File: src/rtl/syncbram_fifo_param_if.sv
// Handshake/data bundle between a producer/consumer pair and syncbram_fifo_param.
// master = the datapath driving the FIFO, slave = the FIFO itself.
interface syncbram_fifo_param_if #(
  parameter int DATA_W = 8,
  parameter int ADDR_W = 4
);
  logic              wr_en;
  logic [DATA_W-1:0] buf_in;
  logic              rd_en;
  logic              clr_err;
  logic [DATA_W-1:0] buf_out;
  logic              rd_valid;
  logic              buf_empty;
  logic              buf_full;
  logic              almost_full;
  logic              almost_empty;
  logic [ADDR_W:0]   fill_cnt;
  logic              overflow;
  logic              underflow;

  modport master (
    output wr_en, buf_in, rd_en, clr_err,
    input  buf_out, rd_valid, buf_empty, buf_full, almost_full, almost_empty,
           fill_cnt, overflow, underflow
  );

  modport slave (
    input  wr_en, buf_in, rd_en, clr_err,
    output buf_out, rd_valid, buf_empty, buf_full, almost_full, almost_empty,
           fill_cnt, overflow, underflow
  );
endinterface

File: src/rtl/syncbram_fifo_param.sv
// Parametrised single-clock FIFO on inferred block RAM with occupancy, thresholds and sticky errors.
// Define SYNCBRAM_FIFO_FWFT_EN for a first-word-fall-through output stage.
module syncbram_fifo_param #(
  parameter int DATA_W    = 8,
  parameter int ADDR_W    = 4,
  parameter int AFULL_TH  = 12,
  parameter int AEMPTY_TH = 2
) (
  input  logic                  clk,
  input  logic                  rst,
  syncbram_fifo_param_if.slave  bus
);
  localparam int PTR_W = ADDR_W + 1;
  localparam int DEPTH = 1 << ADDR_W;

  logic [DATA_W-1:0] mem [DEPTH];

  logic [PTR_W-1:0]  wr_ptr_q, wr_ptr_d;
  logic [PTR_W-1:0]  rd_ptr_q, rd_ptr_d;
  logic [PTR_W-1:0]  fill_cnt_q, fill_cnt_d;
  logic              rd_valid_q, rd_valid_d;
  logic              overflow_q, overflow_d;
  logic              underflow_q, underflow_d;
  logic [DATA_W-1:0] buf_out_q;

  logic buf_full, buf_empty, wr_acc, rd_acc, ram_rd;

  // Acceptance and RAM-read decisions use flag values from the start of the cycle.
  always_comb begin
    buf_full  = (fill_cnt_q == PTR_W'(DEPTH));
    buf_empty = 1'b1;
    rd_acc    = 1'b0;
    ram_rd    = 1'b0;
    wr_acc    = bus.wr_en && !buf_full;
`ifdef SYNCBRAM_FIFO_FWFT_EN
    buf_empty = !rd_valid_q;
    rd_acc    = bus.rd_en && rd_valid_q;
    ram_rd    = (rd_ptr_q != wr_ptr_q) && (!rd_valid_q || rd_acc);
`else
    buf_empty = (fill_cnt_q == '0);
    rd_acc    = bus.rd_en && !buf_empty;
    ram_rd    = rd_acc;
`endif
  end

  always_comb begin
    wr_ptr_d    = wr_ptr_q;
    rd_ptr_d    = rd_ptr_q;
    fill_cnt_d  = fill_cnt_q;
    rd_valid_d  = 1'b0;
    overflow_d  = overflow_q;
    underflow_d = underflow_q;

    if (wr_acc) wr_ptr_d = wr_ptr_q + PTR_W'(1);
    if (ram_rd) rd_ptr_d = rd_ptr_q + PTR_W'(1);

    case ({wr_acc, rd_acc})
      2'b10:   fill_cnt_d = fill_cnt_q + PTR_W'(1);
      2'b01:   fill_cnt_d = fill_cnt_q - PTR_W'(1);
      default: fill_cnt_d = fill_cnt_q;
    endcase

`ifdef SYNCBRAM_FIFO_FWFT_EN
    if (ram_rd)      rd_valid_d = 1'b1;
    else if (rd_acc) rd_valid_d = 1'b0;
    else             rd_valid_d = rd_valid_q;
`else
    rd_valid_d = rd_acc;
`endif

    // A new error event wins over a simultaneous clear.
    if (bus.wr_en && buf_full)       overflow_d = 1'b1;
    else if (bus.clr_err)            overflow_d = 1'b0;
    if (bus.rd_en && buf_empty)      underflow_d = 1'b1;
    else if (bus.clr_err)            underflow_d = 1'b0;
  end

  always_ff @(posedge clk) begin
    if (rst) begin
      wr_ptr_q    <= '0;
      rd_ptr_q    <= '0;
      fill_cnt_q  <= '0;
      rd_valid_q  <= 1'b0;
      overflow_q  <= 1'b0;
      underflow_q <= 1'b0;
    end else begin
      wr_ptr_q    <= wr_ptr_d;
      rd_ptr_q    <= rd_ptr_d;
      fill_cnt_q  <= fill_cnt_d;
      rd_valid_q  <= rd_valid_d;
      overflow_q  <= overflow_d;
      underflow_q <= underflow_d;
    end
  end

  // RAM array and its registered read port kept in plain form so tools infer block RAM.
  always_ff @(posedge clk) begin
    if (wr_acc && !rst) mem[wr_ptr_q[ADDR_W-1:0]] <= bus.buf_in;
  end

  always_ff @(posedge clk) begin
    if (rst)         buf_out_q <= '0;
    else if (ram_rd) buf_out_q <= mem[rd_ptr_q[ADDR_W-1:0]];
  end

  assign bus.buf_out      = buf_out_q;
  assign bus.rd_valid     = rd_valid_q;
  assign bus.buf_empty    = buf_empty;
  assign bus.buf_full     = buf_full;
  assign bus.almost_full  = (fill_cnt_q >= PTR_W'(AFULL_TH));
  assign bus.almost_empty = (fill_cnt_q <= PTR_W'(AEMPTY_TH));
  assign bus.fill_cnt     = fill_cnt_q;
  assign bus.overflow     = overflow_q;
  assign bus.underflow    = underflow_q;
endmodule
File: src/flat_wrapper.sv
// flat-port wrapper written by rule: the top's interface ports become plain ports
module syncbram_fifo_param_flat 
#(
  parameter int DATA_W    = 8,
  parameter int ADDR_W    = 4,
  parameter int AFULL_TH  = 12,
  parameter int AEMPTY_TH = 2
)
  (clk, rst, bus_wr_en, bus_buf_in, bus_rd_en, bus_clr_err, bus_buf_out, bus_rd_valid, bus_buf_empty, bus_buf_full, bus_almost_full, bus_almost_empty, bus_fill_cnt, bus_overflow, bus_underflow);
  syncbram_fifo_param_if #(.DATA_W(DATA_W), .ADDR_W(ADDR_W)) bus_i ();
  input  logic clk;
  input  logic rst;
  input wire logic [$bits(bus_i.wr_en)-1:0] bus_wr_en;
  input wire logic [$bits(bus_i.buf_in)-1:0] bus_buf_in;
  input wire logic [$bits(bus_i.rd_en)-1:0] bus_rd_en;
  input wire logic [$bits(bus_i.clr_err)-1:0] bus_clr_err;
  output wire logic [$bits(bus_i.buf_out)-1:0] bus_buf_out;
  output wire logic [$bits(bus_i.rd_valid)-1:0] bus_rd_valid;
  output wire logic [$bits(bus_i.buf_empty)-1:0] bus_buf_empty;
  output wire logic [$bits(bus_i.buf_full)-1:0] bus_buf_full;
  output wire logic [$bits(bus_i.almost_full)-1:0] bus_almost_full;
  output wire logic [$bits(bus_i.almost_empty)-1:0] bus_almost_empty;
  output wire logic [$bits(bus_i.fill_cnt)-1:0] bus_fill_cnt;
  output wire logic [$bits(bus_i.overflow)-1:0] bus_overflow;
  output wire logic [$bits(bus_i.underflow)-1:0] bus_underflow;
  assign bus_i.wr_en = bus_wr_en;
  assign bus_i.buf_in = bus_buf_in;
  assign bus_i.rd_en = bus_rd_en;
  assign bus_i.clr_err = bus_clr_err;
  assign bus_buf_out = bus_i.buf_out;
  assign bus_rd_valid = bus_i.rd_valid;
  assign bus_buf_empty = bus_i.buf_empty;
  assign bus_buf_full = bus_i.buf_full;
  assign bus_almost_full = bus_i.almost_full;
  assign bus_almost_empty = bus_i.almost_empty;
  assign bus_fill_cnt = bus_i.fill_cnt;
  assign bus_overflow = bus_i.overflow;
  assign bus_underflow = bus_i.underflow;
  syncbram_fifo_param #(.DATA_W(DATA_W), .ADDR_W(ADDR_W), .AFULL_TH(AFULL_TH), .AEMPTY_TH(AEMPTY_TH)) u_core (.clk(clk), .rst(rst), .bus(bus_i));
endmodule
File: config.mk
export PLATFORM = ihp-sg13g2
export DESIGN_NAME = syncbram_fifo_param_flat
export DESIGN_NICKNAME = d
export VERILOG_FILES = /design/src/rtl/syncbram_fifo_param_if.sv /design/src/rtl/syncbram_fifo_param.sv /design/src/flat_wrapper.sv
export SDC_FILE = /design/constraint.sdc
export NUM_CORES = 1
export LEC_CHECK = 0
export BUFFER_PORTS_ARGS = -buffer_cell sg13g2_buf_2
export CORE_MARGIN = 24
export CORE_UTILIZATION = 45
export DETAILED_ROUTE_END_ITERATION = 7
export GPL_TIMING_DRIVEN = 0
export PLACE_DENSITY_LB_ADDON = 0.1
export SETUP_SLACK_MARGIN = 0.05
export SYNTH_ARGS = -nofsm -noshare
export SYNTH_HDL_FRONTEND = slang
export SYNTH_SLANG_ARGS = --single-unit
export TNS_END_PERCENT = 50
File: constraint.sdc
create_clock -name clk -period 1.37 [get_ports clk]
set_input_delay 0.0685 -clock clk [delete_from_list [all_inputs] [get_ports clk]]
set_output_delay 0.0685 -clock clk [all_outputs]
set_load 0.005 [all_outputs]
==> results.py <==
metrics = {
    "outcome": {
        "status": "complete, but fails checks",
        "violations": "max-fanout violations",
    },
    "sta": {
        "clock_skew_ns": 0.00390,
        "hold_viol_final": 0,
        "worstMarginPinSlew_ns": 0.323,
        "fmax_mhz": 738,
        "slew_headroom_pct": 87.1,
        "period_share_pct": 99.0,
        "slew_viol_final": 0,
        "period_minus_slack_ns": 1.36,
        "drv_fanout": 1,
        "finalSetupViolations": 0,
        "rsz0062_at_grt": "yes",
        "fin_setup_tns_ns": 0,
        "timing.final.ws_setup_ns": 0.0144,
    },
    "yosys": {
        "synth_top_area_share_pct": 56.2,
        "synth_area_um2": 13200,
        "synth_common_cells": "152 x dfrbpq_1, 135 x mux2_1, 32 x mux4_1",
        "yosysTopAreaCell": "dfrbpq_1",
        "yosys_warnings": 1,
        "syn_inst": 530,
        "synth_cell_type_count": 29,
        "synth-main-ff-cell": "dfrbpq_1",
        "ys_seq_area_share_pct": 56.2,
        "synth_area_leaders": "dfrbpq_1 56%, mux2_1 18%, mux4_1 9.2%",
        "ys_seq_elements": 152,
        "synth_most_common_cell": "dfrbpq_1",
        "avgSynthCellArea_um2": 25.0,
    },
    "pwr": {
        "irDropWorstVdd_mv": 6.36,
        "leakagePower_nw": 852,
        "finalPower_mw": 13.8,
        "power_density_nw_per_um2": 809,
    },
    "setup_path": {
        "r2r_cells": 10,
        "crit_type": "flop to flop",
        "critical_path_arrival_ns": 1.61,
        "reg2reg_to": "u_core.mem[2][0]$_DFFE_PP_",
        "path_max_fanout": 8,
        "start_kind": "flop",
        "worstPathRequired_ns": 1.62,
        "end_kind": "flop",
        "ff2ff_setup_slack_ns": 0.01,
        "reg2reg_from": "u_core.bus.fill_cnt[0]$_SDFFE_PP0P_",
    },
    "routing": {
        "wl_metal3_mm": 12.2,
        "ant_nets": 0,
        "wl_metal2_mm": 13.2,
        "vias_per_cell": 5.91,
        "wl_metal4_um": 644,
        "route.detailed.drc": 0,
        "drt_iter0_markers": 258,
        "wl_mm": 26.1,
        "firstDrtPassIters": 4,
        "vias": 4823,
        "wire_per_inst_um": 32.0,
    },
    "floorplan": {
        "ios": 33,
        "dieArea_um2": 48200,
        "coreArea_um2": 28500,
        "die_h_um": 220,
        "taps": 0,
        "die_w_um": 220,
        "row_count": 44,
        "initial_core_util_pct": 46.5,
    },
    "place": {
        "place.gp.congestion": 0.517,
        "dp_hpwl_mm": 18.3,
        "io_buffers": 22,
        "dp_slack_ns": -0.506,
    },
    "clock_network": {
        "cts_tree": "built",
        "cts_buffers": 49,
        "clk_latency_ns": 0.37,
        "h-tree-depth": 5,
        "clk_path_buf_depth": 3,
        "root_buffer": "buf_8",
        "clkTransAtPathRegs_ns": 0.03,
        "clock-sinks": 152,
    },
    "global_route": {
        "grt_pass1_wl_mm": 39.0,
        "grt_pass1_vias": 5144,
        "grt.overflow.total": 0,
        "grt_max_degree": 17,
        "grtUsageTotal_pct": 7.40,
        "antenna_found_initial": 0,
    },
    "final_layout": {
        "drive_above_1_share_pct": 17.5,
        "syn_to_final_growth_pct": 28.5,
        "antenna_cells": 0,
        "fillers": 1388,
        "fin_nets": 823,
    },
    "hold_path": {
        "hold_depth": 4,
        "hp-start": "rst",
        "worstHoldEndpoint": "u_core.wr_ptr_q[3]$_SDFFE_PP0P_",
        "hp-class": "primary input to flop",
    },
    "job": {
        "maxCapViolations": 0,
    },
}
[layer usage]
| layer | part of all wire (%) | track usage, % |
|---|---|---|
| Metal2 | 51 | 17.4 |
| Metal3 | 47 | 12.5 |
| Metal4 | 2.5 | 0.137 |
| Metal5 | 0 | 0 |
[how the worst max path moves through the flow]
| stage | startpoint | endpoint | slack, ns | cells past startpoint |
|---|---|---|---|---|
| after floorplan | u_core.bus.fill_cnt[0]$_SDFFE_PP0P_ | u_core.mem[14][0]$_DFFE_PP_ | 0.17 | 8 |
| after global placement | u_core.rd_ptr_q[3]$_SDFFE_PP0P_ | u_core.bus.buf_out[1]$_SDFFE_PP0P_ | -0.06 | 6 |
| after detailed placement | u_core.bus.fill_cnt[2]$_SDFFE_PP0P_ | u_core.mem[7][7]$_DFFE_PP_ | -0.51 | 10 |
| after CTS | u_core.bus.fill_cnt[2]$_SDFFE_PP0P_ | u_core.mem[2][0]$_DFFE_PP_ | -0.08 | 10 |
| after global routing | u_core.bus.fill_cnt[0]$_SDFFE_PP0P_ | u_core.bus.buf_out[7]$_SDFFE_PP0P_ | -0.06 | 9 |
| final | u_core.bus.fill_cnt[0]$_SDFFE_PP0P_ | u_core.mem[2][0]$_DFFE_PP_ | 0.01 | 10 |
[area by class of cell]
class	instances	area (um^2)	area share [%]
multi-input combinational	306	5090	29.9
clock inverter	8	43.5	0.256
inverter	9	50.8	0.299
tie	152	1100	6.48
clock buffer	49	1500	8.84
sequential	152	7450	43.8
buffer	61	793	4.66
timing repair buffer	79	974	5.73
[report_power, final]
| part | internal (mW) | switching [mW] |
|---|---|---|
| clock network | 3.48 | 1.53 |
| registers | 6.62 | 0.166 |
| logic | 1.05 | 0.905 |
[cell usage in the layout, fill, tap and decap left out, drive strengths merged]
| cell | instances |
|---|---|
| or3 | 1 |
| nand2b | 3 |
| nand4 | 5 |
| nand2 | 16 |
| a21oi | 15 |
| dlygate4sd3 | 11 |
| nor2 | 16 |
| o21ai | 10 |
| nor2b | 8 |
| inv | 17 |
| and2 | 2 |
| xnor2 | 2 |
| a21o | 9 |
| tiehi | 152 |
| or4 | 2 |
| nand3b | 3 |
| nand3 | 11 |
| dfrbpq | 152 |
| buf | 178 |
| nor3 | 11 |
| mux2 | 135 |
| mux4 | 32 |
| nor4 | 3 |
| or2 | 3 |
| a22oi | 19 |
[critical path, stage by stage, from the launching register on]
cell	delay (ns)
dfrbpq_2	0.19
buf_8	0.08
or4_1	0.22
buf_8	0.09
o21ai_1	0.08
buf_2	0.11
buf_8	0.08
buf_16	0.07
nor4_2	0.04
buf_8	0.12
mux2_1	0.15
[what timing repair did]
item | 4_1_cts | 5_1_grt
gates resized for setup | 50 | 25
endpoints found under the hold margin | 50 | 0
pin swaps | 15 | 15
hold buffers | 11 | 0
setup buffers | 13 | 9
setup endpoints to repair | 142 | 139
[cell families (layout without fill, tap and decap cells)]
group,Yosys count,in the layout,synth area share (%)
AO/OA/AOI/OAI,53,53,4.13
buffers and inverters,71,206,5.57
AND/OR/NAND/NOR,84,84,6.11
multiplexers,167,167,27.7
XOR/XNOR,2,2,0.219
flip-flops,152,152,56.2
other,1,152,0.0548
[state kept, by name, summed over array words and instances, names as in the netlist]
signal                flops
u_core.mem              128
u_core.bus.fill_cnt       5
u_core.wr_ptr_q           4
u_core.rd_ptr_q           4
u_core.bus.overflow       1
u_core.bus.rd_valid       1
u_core.bus.underflow      1
u_core.bus.buf_out        8
[metrics by stage]
stage,cells,cell area [um^2],hold slack (ns),util (%)
final,816,17000,0.0302,59.7
after global routing,816,17000,0.0312,59.7
after detailed placement,729,14700,0.291,51.7
after floorplan,681,14300,0.224,-
after CTS,810,16900,0.0307,59.2
after global placement,703,14500,0.288,51.0
(Power assumes the default switching activity.)
